===== config.mk =====
export PLATFORM = asap7
export DESIGN_NAME = multicycle_control_flat
export DESIGN_NICKNAME = d
export VERILOG_FILES = /design/src/rtl/cpu_pkg.sv /design/src/rtl/multicycle_control_if.sv /design/src/rtl/retire_counter.sv /design/src/rtl/multicycle_control.sv /design/src/flat_wrapper.sv
export SDC_FILE = /design/constraint.sdc
export NUM_CORES = 1
export LEC_CHECK = 0
export BUFFER_PORTS_ARGS = -buffer_cell BUFx2_ASAP7_75t_R
export CAP_MARGIN = 20
export CORE_MARGIN = 1.2
export CORE_UTILIZATION = 45
export CORNER = WC
export DETAILED_ROUTE_END_ITERATION = 10
export GPL_ROUTABILITY_DRIVEN = 0
export PLACE_DENSITY = 0.68
export SLEW_MARGIN = 20
export SYNTH_ARGS = -nofsm -noshare
export SYNTH_HDL_FRONTEND = slang
export SYNTH_SLANG_ARGS = --single-unit

===== constraint.sdc =====
# times in ps, capacitances in fF
create_clock -name clock -period 760 [get_ports clock]
set_input_delay 114 -clock clock [delete_from_list [all_inputs] [get_ports clock]]
set_output_delay 114 -clock clock [all_outputs]
set_load 5 [all_outputs]

===== src/rtl/cpu_pkg.sv =====
// ----------------------------------------------------------------------------
// cpu_pkg
// Shared definitions for the multicycle 16-bit processor control path.
//   - opcode constants (IR[15:13])
//   - ALUOp codes handed to the ALU control decoder
//   - alu_src_b / pc_source mux encodings
//   - main control state enum and the control-word struct
//   - ctrlFor(): Moore decode of a state into its control word
// ----------------------------------------------------------------------------
package cpu_pkg;

    // Opcode field IR[15:13]
    localparam logic [2:0] OP_RTYPE = 3'b000;
    localparam logic [2:0] OP_LW    = 3'b001;
    localparam logic [2:0] OP_SW    = 3'b010;
    localparam logic [2:0] OP_BEQ   = 3'b011;
    localparam logic [2:0] OP_BNE   = 3'b100;
    localparam logic [2:0] OP_ADDI  = 3'b101;
    localparam logic [2:0] OP_J     = 3'b110;
    localparam logic [2:0] OP_HALT  = 3'b111;

    // ALUOp codes consumed by the ALU control decoder
    localparam logic [1:0] ALUOP_ADD    = 2'b00;
    localparam logic [1:0] ALUOP_BRANCH = 2'b01;
    localparam logic [1:0] ALUOP_RTYPE  = 2'b10;
    localparam logic [1:0] ALUOP_ADDI   = 2'b11;

    // ALU B-operand select
    localparam logic [1:0] SRCB_REGB   = 2'b00;
    localparam logic [1:0] SRCB_ONE    = 2'b01;
    localparam logic [1:0] SRCB_IMM    = 2'b10;
    localparam logic [1:0] SRCB_BRANCH = 2'b11;

    // PC source select
    localparam logic [1:0] PCSRC_ALU    = 2'b00;
    localparam logic [1:0] PCSRC_ALUOUT = 2'b01;
    localparam logic [1:0] PCSRC_JUMP   = 2'b10;

    // Branch comparisons the ALU control decoder understands
    localparam logic [2:0] FUNCT_BNE = 3'b010;
    localparam logic [2:0] FUNCT_BEQ = 3'b110;

    typedef enum logic [3:0] {
        S_FETCH     = 4'd0,
        S_DECODE    = 4'd1,
        S_MEM_ADDR  = 4'd2,
        S_MEM_READ  = 4'd3,
        S_MEM_WB    = 4'd4,
        S_MEM_WRITE = 4'd5,
        S_EXEC      = 4'd6,
        S_ALU_WB    = 4'd7,
        S_IMM_EXEC  = 4'd8,
        S_IMM_WB    = 4'd9,
        S_BRANCH    = 4'd10,
        S_JUMP      = 4'd11,
        S_HALT      = 4'd12
    } state_t;

    // fetch_gate marks the one state whose pc_write/ir_write must also
    // wait for mem_ready; it never leaves the control unit.
    typedef struct packed {
        logic       pc_write;
        logic       pc_write_cond;
        logic       ir_write;
        logic       mem_read;
        logic       mem_write;
        logic       i_or_d;
        logic       reg_write;
        logic       reg_dst;
        logic       mem_to_reg;
        logic       alu_src_a;
        logic [1:0] alu_src_b;
        logic [1:0] pc_source;
        logic [1:0] alu_op;
        logic [2:0] funct_out;
        logic       halted;
        logic       fetch_gate;
    } ctrl_t;

    // Every field starts at zero so each state only lists what it drives.
    function automatic ctrl_t ctrlFor(input state_t s,
                                      input logic [2:0] op,
                                      input logic [2:0] fn);
        ctrl_t c;
        c = '0;
        case (s)
            S_FETCH: begin
                c.mem_read   = 1'b1;
                c.alu_src_b  = SRCB_ONE;
                c.alu_op     = ALUOP_ADD;
                c.ir_write   = 1'b1;
                c.pc_write   = 1'b1;
                c.fetch_gate = 1'b1;
            end
            S_DECODE: begin
                c.alu_src_b = SRCB_BRANCH;
                c.alu_op    = ALUOP_ADD;
            end
            S_MEM_ADDR: begin
                c.alu_src_a = 1'b1;
                c.alu_src_b = SRCB_IMM;
                c.alu_op    = ALUOP_ADD;
            end
            S_MEM_READ: begin
                c.mem_read = 1'b1;
                c.i_or_d   = 1'b1;
            end
            S_MEM_WB: begin
                c.reg_write  = 1'b1;
                c.mem_to_reg = 1'b1;
            end
            S_MEM_WRITE: begin
                c.mem_write = 1'b1;
                c.i_or_d    = 1'b1;
            end
            S_EXEC: begin
                c.alu_src_a = 1'b1;
                c.alu_src_b = SRCB_REGB;
                c.alu_op    = ALUOP_RTYPE;
                c.funct_out = fn;
            end
            S_ALU_WB: begin
                c.reg_write = 1'b1;
                c.reg_dst   = 1'b1;
                c.alu_op    = ALUOP_RTYPE;
                c.funct_out = fn;
            end
            S_IMM_EXEC: begin
                c.alu_src_a = 1'b1;
                c.alu_src_b = SRCB_IMM;
                c.alu_op    = ALUOP_ADDI;
            end
            S_IMM_WB: begin
                c.reg_write = 1'b1;
            end
            S_BRANCH: begin
                c.alu_src_a     = 1'b1;
                c.alu_src_b     = SRCB_REGB;
                c.alu_op        = ALUOP_BRANCH;
                c.pc_write_cond = 1'b1;
                c.pc_source     = PCSRC_ALUOUT;
                c.funct_out     = (op == OP_BNE) ? FUNCT_BNE : FUNCT_BEQ;
            end
            S_JUMP: begin
                c.pc_write  = 1'b1;
                c.pc_source = PCSRC_JUMP;
            end
            S_HALT: begin
                c.halted = 1'b1;
            end
            default: begin
                c = '0;
            end
        endcase
        return c;
    endfunction

endpackage


===== src/rtl/multicycle_control_if.sv =====
// ----------------------------------------------------------------------------
// multicycle_control_if
// Bundle between the main control unit and the datapath.
//   IR side     : opcode, funct_in
//   memory side : mem_ready
//   datapath    : enables/selects, alu_op/funct_out, halted, instr_count
// Modports: master = control unit, slave = datapath/memory side.
// ----------------------------------------------------------------------------
interface multicycle_control_if #(
    parameter int CNT_W = 16
);
    logic [2:0]       opcode;
    logic [2:0]       funct_in;
    logic             mem_ready;
    logic             pc_write;
    logic             pc_write_cond;
    logic             ir_write;
    logic             mem_read;
    logic             mem_write;
    logic             i_or_d;
    logic             reg_write;
    logic             reg_dst;
    logic             mem_to_reg;
    logic             alu_src_a;
    logic [1:0]       alu_src_b;
    logic [1:0]       pc_source;
    logic [1:0]       alu_op;
    logic [2:0]       funct_out;
    logic             halted;
    logic [CNT_W-1:0] instr_count;

    modport master (
        input  opcode, funct_in, mem_ready,
        output pc_write, pc_write_cond, ir_write, mem_read, mem_write,
               i_or_d, reg_write, reg_dst, mem_to_reg, alu_src_a,
               alu_src_b, pc_source, alu_op, funct_out, halted, instr_count
    );

    modport slave (
        output opcode, funct_in, mem_ready,
        input  pc_write, pc_write_cond, ir_write, mem_read, mem_write,
               i_or_d, reg_write, reg_dst, mem_to_reg, alu_src_a,
               alu_src_b, pc_source, alu_op, funct_out, halted, instr_count
    );

endinterface


===== src/rtl/retire_counter.sv =====
// ----------------------------------------------------------------------------
// retire_counter
// Wrapping count of retired instructions.
//   clock : system clock, rising edge
//   clear : asynchronous active-high clear
//   inc   : add one on this edge
//   count : current value, wraps 2^CNT_W-1 -> 0
// ----------------------------------------------------------------------------
module retire_counter #(
    parameter int CNT_W = 16
) (
    input  logic             clock,
    input  logic             clear,
    input  logic             inc,
    output logic [CNT_W-1:0] count
);

    logic [CNT_W-1:0] r_count;

    // Natural binary overflow provides the wrap back to zero.
    always_ff @(posedge clock or posedge clear) begin
        if (clear) begin
            r_count <= '0;
        end else if (inc) begin
            r_count <= r_count + 1'b1;
        end
    end

    assign count = r_count;

endmodule


===== src/rtl/multicycle_control.sv =====
// ----------------------------------------------------------------------------
// multicycle_control
// Moore main control FSM for the multicycle 16-bit processor.
//   clock : system clock, rising edge
//   reset : asynchronous active-high reset, returns to FETCH
//   bus   : multicycle_control_if.master (IR fields, mem_ready in;
//           datapath enables/selects, alu_op/funct_out, halted,
//           instr_count out)
// ----------------------------------------------------------------------------
module multicycle_control
    import cpu_pkg::*;
#(
    parameter int CNT_W = 16
) (
    input  logic                  clock,
    input  logic                  reset,
    multicycle_control_if.master  bus
);

    // Control word seen immediately under reset.
    localparam ctrl_t FETCH_CTRL = ctrlFor(S_FETCH, OP_RTYPE, 3'b000);

    state_t r_state;
    state_t w_next_state;
    ctrl_t  r_ctrl;
    logic   w_retire;

    // Next-state decode. Only FETCH, MEM_READ and MEM_WRITE look at
    // mem_ready; every other state ignores it.
    always_comb begin
        w_next_state = r_state;
        case (r_state)
            S_FETCH:     w_next_state = bus.mem_ready ? S_DECODE : S_FETCH;
            S_DECODE: begin
                case (bus.opcode)
                    OP_RTYPE:      w_next_state = S_EXEC;
                    OP_LW, OP_SW:  w_next_state = S_MEM_ADDR;
                    OP_BEQ, OP_BNE: w_next_state = S_BRANCH;
                    OP_ADDI:       w_next_state = S_IMM_EXEC;
                    OP_J:          w_next_state = S_JUMP;
                    default:       w_next_state = S_HALT;
                endcase
            end
            S_MEM_ADDR:  w_next_state = (bus.opcode == OP_SW) ? S_MEM_WRITE : S_MEM_READ;
            S_MEM_READ:  w_next_state = bus.mem_ready ? S_MEM_WB : S_MEM_READ;
            S_MEM_WB:    w_next_state = S_FETCH;
            S_MEM_WRITE: w_next_state = bus.mem_ready ? S_FETCH : S_MEM_WRITE;
            S_EXEC:      w_next_state = S_ALU_WB;
            S_ALU_WB:    w_next_state = S_FETCH;
            S_IMM_EXEC:  w_next_state = S_IMM_WB;
            S_IMM_WB:    w_next_state = S_FETCH;
            S_BRANCH:    w_next_state = S_FETCH;
            S_JUMP:      w_next_state = S_FETCH;
            S_HALT:      w_next_state = S_HALT;
            default:     w_next_state = S_FETCH;
        endcase
    end

    // An instruction retires on the edge that leaves its final state.
    // A store only finishes once memory accepts the write.
    always_comb begin
        w_retire = 1'b0;
        case (r_state)
            S_MEM_WB, S_ALU_WB, S_IMM_WB, S_BRANCH, S_JUMP: w_retire = 1'b1;
            S_MEM_WRITE: w_retire = bus.mem_ready;
            default:     w_retire = 1'b0;
        endcase
    end

    // State and control word are registered together: the control word is
    // decoded from the state being entered, so outputs are a pure function
    // of the current state. funct_in/opcode are stable from DECODE onward,
    // so capturing them on entry to EXEC/BRANCH is equivalent to decoding
    // them live.
    always_ff @(posedge clock or posedge reset) begin
        if (reset) begin
            r_state <= S_FETCH;
            r_ctrl  <= FETCH_CTRL;
        end else begin
            r_state <= w_next_state;
            r_ctrl  <= ctrlFor(w_next_state, bus.opcode, bus.funct_in);
        end
    end

    retire_counter #(
        .CNT_W (CNT_W)
    ) u_retire_counter (
        .clock (clock),
        .clear (reset),
        .inc   (w_retire),
        .count (bus.instr_count)
    );

    // FETCH may only load IR and advance PC once memory has the word.
    assign bus.pc_write      = r_ctrl.pc_write & (~r_ctrl.fetch_gate | bus.mem_ready);
    assign bus.ir_write      = r_ctrl.ir_write & bus.mem_ready;
    assign bus.pc_write_cond = r_ctrl.pc_write_cond;
    assign bus.mem_read      = r_ctrl.mem_read;
    assign bus.mem_write     = r_ctrl.mem_write;
    assign bus.i_or_d        = r_ctrl.i_or_d;
    assign bus.reg_write     = r_ctrl.reg_write;
    assign bus.reg_dst       = r_ctrl.reg_dst;
    assign bus.mem_to_reg    = r_ctrl.mem_to_reg;
    assign bus.alu_src_a     = r_ctrl.alu_src_a;
    assign bus.alu_src_b     = r_ctrl.alu_src_b;
    assign bus.pc_source     = r_ctrl.pc_source;
    assign bus.alu_op        = r_ctrl.alu_op;
    assign bus.funct_out     = r_ctrl.funct_out;
    assign bus.halted        = r_ctrl.halted;

endmodule

===== src/flat_wrapper.sv =====
// flat-port wrapper written by rule: the top's interface ports become plain ports
module multicycle_control_flat import cpu_pkg::*;
#(
    parameter int CNT_W = 16
)
  (clock, reset, bus_opcode, bus_funct_in, bus_mem_ready, bus_pc_write, bus_pc_write_cond, bus_ir_write, bus_mem_read, bus_mem_write, bus_i_or_d, bus_reg_write, bus_reg_dst, bus_mem_to_reg, bus_alu_src_a, bus_alu_src_b, bus_pc_source, bus_alu_op, bus_funct_out, bus_halted, bus_instr_count);
  multicycle_control_if #(.CNT_W(CNT_W)) bus_i ();
  input  logic clock;
  input  logic reset;
  input wire logic [$bits(bus_i.opcode)-1:0] bus_opcode;
  input wire logic [$bits(bus_i.funct_in)-1:0] bus_funct_in;
  input wire logic [$bits(bus_i.mem_ready)-1:0] bus_mem_ready;
  output wire logic [$bits(bus_i.pc_write)-1:0] bus_pc_write;
  output wire logic [$bits(bus_i.pc_write_cond)-1:0] bus_pc_write_cond;
  output wire logic [$bits(bus_i.ir_write)-1:0] bus_ir_write;
  output wire logic [$bits(bus_i.mem_read)-1:0] bus_mem_read;
  output wire logic [$bits(bus_i.mem_write)-1:0] bus_mem_write;
  output wire logic [$bits(bus_i.i_or_d)-1:0] bus_i_or_d;
  output wire logic [$bits(bus_i.reg_write)-1:0] bus_reg_write;
  output wire logic [$bits(bus_i.reg_dst)-1:0] bus_reg_dst;
  output wire logic [$bits(bus_i.mem_to_reg)-1:0] bus_mem_to_reg;
  output wire logic [$bits(bus_i.alu_src_a)-1:0] bus_alu_src_a;
  output wire logic [$bits(bus_i.alu_src_b)-1:0] bus_alu_src_b;
  output wire logic [$bits(bus_i.pc_source)-1:0] bus_pc_source;
  output wire logic [$bits(bus_i.alu_op)-1:0] bus_alu_op;
  output wire logic [$bits(bus_i.funct_out)-1:0] bus_funct_out;
  output wire logic [$bits(bus_i.halted)-1:0] bus_halted;
  output wire logic [$bits(bus_i.instr_count)-1:0] bus_instr_count;
  assign bus_i.opcode = bus_opcode;
  assign bus_i.funct_in = bus_funct_in;
  assign bus_i.mem_ready = bus_mem_ready;
  assign bus_pc_write = bus_i.pc_write;
  assign bus_pc_write_cond = bus_i.pc_write_cond;
  assign bus_ir_write = bus_i.ir_write;
  assign bus_mem_read = bus_i.mem_read;
  assign bus_mem_write = bus_i.mem_write;
  assign bus_i_or_d = bus_i.i_or_d;
  assign bus_reg_write = bus_i.reg_write;
  assign bus_reg_dst = bus_i.reg_dst;
  assign bus_mem_to_reg = bus_i.mem_to_reg;
  assign bus_alu_src_a = bus_i.alu_src_a;
  assign bus_alu_src_b = bus_i.alu_src_b;
  assign bus_pc_source = bus_i.pc_source;
  assign bus_alu_op = bus_i.alu_op;
  assign bus_funct_out = bus_i.funct_out;
  assign bus_halted = bus_i.halted;
  assign bus_instr_count = bus_i.instr_count;
  multicycle_control #(.CNT_W(CNT_W)) u_core (.clock(clock), .reset(reset), .bus(bus_i));
endmodule

==> impl_metrics.env, run 1 <==
export IMPL_fin_nets=291
export IMPL_drc=0
export IMPL_crit_fanout=11
export IMPL_p_sw_uw=92.0
export IMPL_mostFrequentLayoutCells="51 x BUFx2, 44 x INVx1, 39 x DFFASRHQNx1, 39 x TIEHIx1, 16 x AND2x2"
export IMPL_clkPwrFrac=0.126
export IMPL_setup_tns_ps=0
export IMPL_grt_total_usage=0.0541
export IMPL_postCtsHoldBufs=0
export IMPL_io_pins=45
export IMPL_crit_chain="INVx1 -> OA211x2 -> AO21x1 -> NAND3x1 -> OR3x1 -> XNOR2x2"
export IMPL_utilization=0.569
export IMPL_cts_sink_count=39
export IMPL_rows=29
export IMPL_final_cell_area_um2=36.1
export IMPL_crit_buf_inv=1
export IMPL_ir_worst_vdd_v=0.00147
export IMPL_required_ps=812
export IMPL_largest_reg_flops=16
export IMPL_wire_per_inst_um=1.37
export IMPL_port_buffer_count=44
export IMPL_grt_max_degree=22
export IMPL_timing_final_ws_setup_ps=265
export IMPL_first_pass_iters=2
export IMPL_grt_ovfl_total=0
export IMPL_total_leakage_power_uw=0.352
export IMPL_core_um2=63.4
export IMPL_min_period_over_period=0.651
export IMPL_postRouteAntennaNets=0
export IMPL_outcome="completed"
export IMPL_ys_seq_area_frac=0.494
export IMPL_die_h_um=10.6
export IMPL_diodes=0
export IMPL_yosys_area_top_type_share=0.494
export IMPL_first_iter_violations=35
export IMPL_dp_worst_setup_slack_ps=277
export IMPL_clock_latency_ps=78
export IMPL_fmax_mhz=2020
export IMPL_cp_slowest_cell="DFFASRHQNx1"
export IMPL_grt_pass1_wl_um=784
export IMPL_startpoint_type="flip-flop"
export IMPL_critical_path_arrival_ps=547
export IMPL_cts_htree_levels=2
export IMPL_netlist_area_um2=29.9
export IMPL_setup_viol=0
export IMPL_yosysTopAreaCell="DFFASRHQNx1"
export IMPL_power_total_uw=218
export IMPL_tritoncts="done"
export IMPL_slew_headroom=0.531
export IMPL_pwr_share_comb=0.546
export IMPL_p_int_uw=126
export IMPL_placed_area_um2=35.3
export IMPL_maxCapViolations=0
export IMPL_post_cts_setup_buffers=0
export IMPL_period_minus_slack_ps=495
export IMPL_die_w_um=10.6
export IMPL_hold_path_class="input pin to flip-flop"
export IMPL_power_density_nw_per_um2=6040
export IMPL_drt_vias_per_instance=5.50
export IMPL_grt_pass1_vias=1761
export IMPL_slew_violations=0
export IMPL_clk_pin_slew_ps=52
export IMPL_clockBufferDepth=2
export IMPL_dieArea_um2=111
export IMPL_seqPwrFrac=0.328
export IMPL_avgSynthCellArea_um2=0.144
export IMPL_area_growth_pct=20.6
export IMPL_async_reset_ff_frac=1.00
export IMPL_cts_repair_resized=0
export IMPL_crit_family="flip-flops"
export IMPL_cpPeakStageDelay_ps=141
export IMPL_root_buffer="BUFx2"
export IMPL_p_sw_frac=0.422
export IMPL_post_dp_hpwl_um=367
export IMPL_drive_gt1_frac=0.378
export IMPL_finalHoldViolations=0
export IMPL_critical_path_endpoint_type="flip-flop"
export IMPL_synth_area_leaders="DFFASRHQNx1 49%, XNOR2x2 7.0%, INVx1 6.6%, AND2x2 4.7%, OR3x1 2.9%"
export IMPL_final_common_cell="BUFx2"
export IMPL_path_class="flip-flop to flip-flop"
export IMPL_yosysUniqueCellTypes=34
export IMPL_cts_inserted_buffers=5
export IMPL_start_util=0.472
export IMPL_ys_warn_count=1
export IMPL_rsz0062_at_grt="false"
export IMPL_synthFlopType="DFFASRHQNx1"
export IMPL_vias=1876
export IMPL_drt_wl_total_um=468
export IMPL_synth_cells=207
export IMPL_worstMarginPinSlew_ps=150
export IMPL_ys_ff_latch=39
export IMPL_skew_ps=8.15
-- cell usage after synthesis, types with 3 or more instances --
cell and instances:
OR2x2 3, DFFASRHQNx1 39, XNOR2x2 13, BUFx2 11, OR3x1 10, OAI21x1 4, OA21x2 5, INVx1 45
AND4x2 5, AND2x2 16, AO21x1 6, NAND2x1 4, AND3x1 9, NOR2x1 4, OR4x1 6
-- power groups by stage --
| stage | clock network [µW] | logic, µW | registers, µW |
|---|---|---|---|
| global placement | 0 | 119 | 72.8 |
| CTS | 28.0 | 120 | 71.5 |
| floorplan | 0 | 109 | 70.4 |
| detailed placement | 0 | 120 | 72.9 |
| finish | 27.5 | 119 | 71.5 |
| global route | 29.2 | 126 | 72.7 |
-- final timing paths --
kind	depth (start not counted)	endpoint	slack, ps	startpoint
worst max-delay path	6	u_core.u_retire_counter.count[7]	265	u_core.r_state[2]
worst min-delay path	2	u_core.bus.funct_out[0]	50	bus_funct_in[0]
worst max register to register	6	u_core.u_retire_counter.count[7]	265	u_core.r_state[2]
worst min register to register	1	u_core.u_retire_counter.count[14]	91	u_core.u_retire_counter.count[14]
max in group asynchronous	3	u_core.bus.reg_dst	551	reset
min in group asynchronous	2	u_core.bus.pc_source[1]	57	reset
-- logic make-up (layout without fill, tap and decap cells) --
logic type,count (synthesis),in the layout,synth area share
AND/OR/NAND/NOR,64,64,0.213
buffers and inverters,63,101,0.115
other,1,39,0.00146
AO/OA/AOI/OAI,27,27,0.107
XOR/XNOR,13,13,0.0697
flip-flops,39,39,0.494
-- per-stage QoR --
stage          cells  hold WS [ps]
2_1_floorplan    245          86.7
3_3_place_gp     333          91.8
3_5_place_dp     333          92.9
4_1_cts          341          46.7
5_1_grt          341          42.0
6_report         341          49.6
-- final cells by class --
| class | count | area, µm² |
|---|---|---|
| tie | 39 | 1.71 |
| timing repair buffer | 45 | 3.28 |
| multi-input combinational | 104 | 11.6 |
| fill | 373 | 27.4 |
| inverter | 48 | 2.19 |
| sequential | 39 | 14.8 |
| tap | 58 | 1.69 |
| clock buffer | 8 | 0.787 |
-- per-layer routing --
layer	vias to the layer above	wire, µm	global-route usage
M3	87	219	0.102
M6	0	0	0
M7	-	0	0
M5	0	21	0.0207
M2	1006	194	0.121
M4	27	32	0.0225
M1	756	-	-
(Power assumes the default switching activity.)
==> run 2, diff against run 1 <==
PLACE_DENSITY = 0.71   (was 0.68)
clock period = 430 ps   (was 760 ps; I/O delays follow)
==> run 2 against run 1 <==
Net effect:
- the run now ends with negative setup slack unresolved
- critical endpoint is now u_core.bus.mem_read
- largest cell class unchanged
- critical path type unchanged
- power is 96% higher
- register-to-register slack worse by 270 ps
- setup slack got worse by 270 ps
==> impl_metrics.env, run 2 (synthesis gave the netlist of run 1 again) <==
export IMPL_post_dp_hpwl_um=407
export IMPL_clockBufferDepth=2
export IMPL_skew_ps=10.2
export IMPL_slew_headroom=0.460
export IMPL_period_minus_slack_ps=431
export IMPL_crit_family="simple AND/OR/NAND/NOR gates"
export IMPL_seq_area_um2=14.8
export IMPL_drt_vias_per_instance=5.56
export IMPL_path_class="flip-flop to flip-flop"
export IMPL_m4_length_um=41
export IMPL_rows=29
export IMPL_first_iter_violations=50
export IMPL_power_total_uw=427
export IMPL_area_growth_pct=28.9
export IMPL_core_um2=63.4
export IMPL_die_h_um=10.6
export IMPL_total_leakage_power_uw=0.396
export IMPL_cts_inserted_buffers=5
export IMPL_violations="negative setup slack"
export IMPL_worstMarginPinSlew_ps=173
export IMPL_nFillCells=373
export IMPL_cp_slowest_cell="DFFASRHQNx1"
export IMPL_multiInputGateArea_um2=11.9
export IMPL_grt_ovfl_total=0
export IMPL_drive_gt1_frac=0.455
export IMPL_power_density_nw_per_um2=11100
export IMPL_fmax_mhz=2320
export IMPL_startpoint_type="flip-flop"
export IMPL_root_buffer="BUFx2"
export IMPL_diodes=0
export IMPL_vias=2046
export IMPL_final_common_cell="BUFx2"
export IMPL_crit_chain="AND2x4 -> AND3x2 -> AO32x2 -> NOR3x2 -> AND4x2 -> OR2x2"
export IMPL_crit_fanout=5
export IMPL_setup_viol=1
export IMPL_drt_wl_total_um=512
export IMPL_fin_nets=318
export IMPL_dieArea_um2=111
export IMPL_wire_per_inst_um=1.39
export IMPL_cpPeakStageDelay_ps=123
export IMPL_io_pins=45
export IMPL_crit_buf_inv=0
export IMPL_tritoncts="done"
export IMPL_ir_worst_vdd_v=0.00285
export IMPL_critical_path_endpoint_type="flip-flop"
export IMPL_slew_violations=0
export IMPL_maxCapViolations=0
export IMPL_cts_sink_count=39
export IMPL_drc=0
export IMPL_critical_path_arrival_ps=483
export IMPL_post_place_cells=355
export IMPL_finalHoldViolations=0
export IMPL_grt_pass1_vias=1919
export IMPL_clk_pin_slew_ps=59
export IMPL_port_buffer_count=44
export IMPL_timing_final_ws_setup_ps=-0.929
export IMPL_clock_latency_ps=81
export IMPL_largest_reg_flops=16
export IMPL_rsz0062_at_grt="true"
export IMPL_postRouteAntennaNets=0
export IMPL_route_m3_wl_um=241
export IMPL_grt_total_usage=0.0594
export IMPL_first_pass_iters=3
export IMPL_grt_pass1_wl_um=864
export IMPL_cts_htree_levels=2
export IMPL_die_w_um=10.6
export IMPL_start_util=0.472
export IMPL_mostFrequentLayoutCells="73 x BUFx2, 42 x INVx1, 39 x DFFASRHQNx1, 39 x TIEHIx1, 16 x AND2x2"
export IMPL_required_ps=482
export IMPL_outcome="finished with violations"
export IMPL_min_period_over_period=1.00
export IMPL_fin_cells=368
export IMPL_hold_path_class="input pin to flip-flop"
export IMPL_drt_m2_wl_um=203
export IMPL_grt_max_degree=26
run 2: path summary, 6_finish.rpt:
| path | start | to | slack (ps) | depth (start not counted) |
|---|---|---|---|---|
| max reg2reg | u_core.r_state[3] | u_core.bus.mem_read | -0.9 | 6 |
| max in group asynchronous | reset | u_core.bus.alu_src_b[1] | 278 | 3 |
| max | u_core.r_state[3] | u_core.bus.mem_read | -0.9 | 6 |
| min reg2reg | u_core.u_retire_counter.count[14] | u_core.u_retire_counter.count[14] | 92 | 1 |
| min in group asynchronous | reset | u_core.bus.mem_write | 13 | 2 |
| min | bus_opcode[1] | u_core.bus.pc_source[1] | 12 | 2 |
run 2: repair_timing:
action | 4_1_cts | 5_1_grt
hold buffers | 1 | 1
hold endpoints to repair | 1 | 1
setup buffers | 0 | 3
gates resized for setup | 0 | 9
endpoints found under the setup margin | 0 | 22
run 2: metal layers:
layer  global-route usage  vias to the layer above  share of wire
M1                      -                      809              -
M2                  0.137                     1097           0.40
M3                  0.111                      109           0.47
M4                 0.0200                       31          0.080
M5                 0.0245                        0          0.049
M6                      0                        0              0
M7                      0                        -              0
run 2: report_power, final:
part	leakage, µW	internal [µW]	total (µW)	switching (µW)
combinational	0.298	120	257	137
clock	0.0133	23.9	51.6	27.7
sequential	0.0848	106	119	12.7
run 2: worst register-to-register path, delay by kind of cell (launching register included):
kind	cells	stage delay [ps]
flip-flops	1	123
AND/OR/NAND/NOR	5	211
AO/OA/AOI/OAI	1	69
run 2: metrics by stage:
stage / setup WS, ps / instance area, µm² / util / TNS (ps) / hold WS [ps]
5_1_grt: -8.79 / 38.5 / 0.608 / -30.0 / 7.65
3_3_place_gp: 16.8 / 37.0 / 0.584 / 0 / 91.5
3_5_place_dp: 11.8 / 37.0 / 0.584 / 0 / 92.6
2_1_floorplan: -20.7 / 31.7 / - / -23.6 / 65.1
4_1_cts: 2.93 / 37.9 / 0.598 / 0 / 5.26
6_report: -0.929 / 38.5 / 0.608 / -0.929 / 12.5
run 2: cell type report:
cell class | instances | area share
tap | 58 | 0.0439
multi-input combinational | 104 | 0.308
timing repair buffer | 72 | 0.142
clock buffer | 7 | 0.0193
inverter | 48 | 0.0575
sequential | 39 | 0.384
tie | 39 | 0.0443
clock inverter | 1 | 0.00189
==> run 3, diff against run 2 <==
==> constraint.sdc (replaced) <==
# times in ps, capacitances in fF
create_clock -name clock -period 430 [get_ports clock]
set_input_delay 43 -clock clock [delete_from_list [all_inputs] [get_ports clock]]
set_output_delay 43 -clock clock [all_outputs]
set_load 5 [all_outputs]
==> run 3 against run 2 <==
Net effect:
- the run still ends with negative setup slack unresolved
- core utilization is 0.41 points higher
- global-route usage is 0.13 points lower
- sequential share of layout area is 0.26 points lower
- critical path depth stayed put
- register-to-register slack hardly changed
- critical endpoint unchanged
- largest power group unchanged
==> impl_metrics.env, run 3 (synthesis gave the netlist of run 1 again) <==
export IMPL_worstMarginPinSlew_ps=206
export IMPL_required_ps=481
export IMPL_critical_path_endpoint_type="flip-flop"
export IMPL_crit_chain="AND2x4 -> AND3x2 -> AO32x2 -> NOR3x2 -> AND4x2 -> OR2x2"
export IMPL_core_um2=63.4
export IMPL_clockBufferDepth=2
export IMPL_root_buffer="BUFx2"
export IMPL_critical_path_arrival_ps=482
export IMPL_start_util=0.472
export IMPL_slew_violations=0
export IMPL_drc=0
export IMPL_largest_reg_flops=16
export IMPL_violations="negative setup slack"
export IMPL_die_h_um=10.6
export IMPL_maxCapViolations=0
export IMPL_port_buffer_count=44
export IMPL_cts_inserted_buffers=5
export IMPL_clk_pin_slew_ps=53
export IMPL_setup_viol=2
export IMPL_tritoncts="done"
export IMPL_startpoint_type="flip-flop"
export IMPL_mostFrequentLayoutCells="77 x BUFx2, 42 x INVx1, 39 x DFFASRHQNx1, 39 x TIEHIx1, 16 x AND2x2"
export IMPL_slew_headroom=0.356
export IMPL_first_pass_iters=4
export IMPL_cts_sink_count=39
export IMPL_final_common_cell="BUFx2"
export IMPL_outcome="finished with violations"
export IMPL_die_w_um=10.6
export IMPL_grt_max_degree=31
export IMPL_total_leakage_power_uw=0.401
export IMPL_timing_rr_start="u_core.r_state[3]"
export IMPL_dieArea_um2=111
export IMPL_cts_htree_levels=2
export IMPL_grt_total_usage=0.0581
export IMPL_diodes=0
export IMPL_r2r_slack_ps=-0.7
export IMPL_skew_ps=7.61
export IMPL_power_density_nw_per_um2=11000
export IMPL_drive_gt1_frac=0.462
export IMPL_drt_vias_per_instance=5.41
export IMPL_area_growth_pct=29.7
export IMPL_ir_worst_vdd_v=0.00269
export IMPL_period_minus_slack_ps=431
export IMPL_rows=29
export IMPL_post_dp_hpwl_um=402
export IMPL_rr_endpoint="u_core.bus.mem_read"
export IMPL_finalHoldViolations=0
export IMPL_grt_pass1_wl_um=846
export IMPL_path_class="flip-flop to flip-flop"
export IMPL_clock_latency_ps=79
export IMPL_wire_per_inst_um=1.36
export IMPL_crit_fanout=6
export IMPL_timing_final_ws_setup_ps=-0.704
export IMPL_grt_pass1_vias=1930
export IMPL_cpPeakStageDelay_ps=123
export IMPL_hold_path_class="input pin to asynchronous set/reset pin"
export IMPL_first_iter_violations=28
export IMPL_cp_slowest_cell="DFFASRHQNx1"
export IMPL_postRouteAntennaNets=0
export IMPL_reg2regPathDepth=6
export IMPL_setup_tns_ps=-1.05
export IMPL_min_period_over_period=1.00
export IMPL_fin_nets=322
export IMPL_fmax_mhz=2320
export IMPL_io_pins=45
export IMPL_utilization=0.612
export IMPL_vias=2014
export IMPL_drt_wl_total_um=506
export IMPL_grt_ovfl_total=0
export IMPL_rsz0062_at_grt="true"
-- run 3: changes by cell type in the layout (fill, tap and decap cells not counted), sizes merged --
cell  previous run  this run
BUF             79        83
-- run 3: power by group --
part	internal, µW	total, µW	switching (µW)
clock network	23.8	50.1	26.2
logic	120	257	136
registers	106	119	12.8
total	250	426	175
-- run 3: per-stage QoR --
step	cells	total power, µW	setup WS, ps	cell area [µm²]	hold WS, ps
6_report	372	426	-0.704	38.8	1.59
5_1_grt	372	444	-11.9	38.8	4.13
4_1_cts	368	416	-3.70	38.2	1.16
3_5_place_dp	355	365	3.20	37.0	71.0
3_3_place_gp	355	364	10.6	37.0	70.9
2_1_floorplan	245	317	-20.7	31.7	43.6
-- run 3: critical path, delay by kind of cell (launching register included) --
kind,cells,cell delay [ps]
DFF,1,123
AOI/OAI and AO/OA,1,68
and+or+nand+nor,5,211
-- run 3: cell type report --
class	instances	area, µm²
clock inverters	1	0.0729
clock buffers	7	0.744
flip-flops and latches	39	14.8
repair buffers	76	5.72
inverters	48	2.22
tie cells	39	1.71
multi-input cells	104	11.9
fillers	362	24.6
well taps	58	1.69
-- run 3: timing repair --
| item | CTS | global route |
|---|---|---|
| setup buffers | 1 | 3 |
| pin swaps | 0 | 2 |
| endpoints found under the setup margin | 3 | 23 |
| gates resized for setup | 0 | 9 |
| hold buffers | 4 | 1 |
| hold endpoints to repair | 3 | 1 |
-- run 3: worst max path at each step --
stage	startpoint	endpoint	slack [ps]	cells after the start
2_1_floorplan	u_core.r_state[2]	u_core.bus.funct_out[2]	-21	9
3_3_place_gp	u_core.r_state[3]	u_core.u_retire_counter.count[3]	11	6
3_5_place_dp	u_core.r_state[3]	u_core.u_retire_counter.count[3]	3	6
4_1_cts	u_core.r_state[2]	u_core.u_retire_counter.count[3]	-4	6
5_1_grt	u_core.r_state[3]	u_core.bus.mem_read	-12	6
6_report	u_core.r_state[3]	u_core.bus.mem_read	-0.7	6
-- run 3: layer usage --
metal,track usage,wire length [µm]
M3,0.110,247
M2,0.132,194
M5,0.0241,23
M4,0.0192,41
M7,0,0
M6,0,0
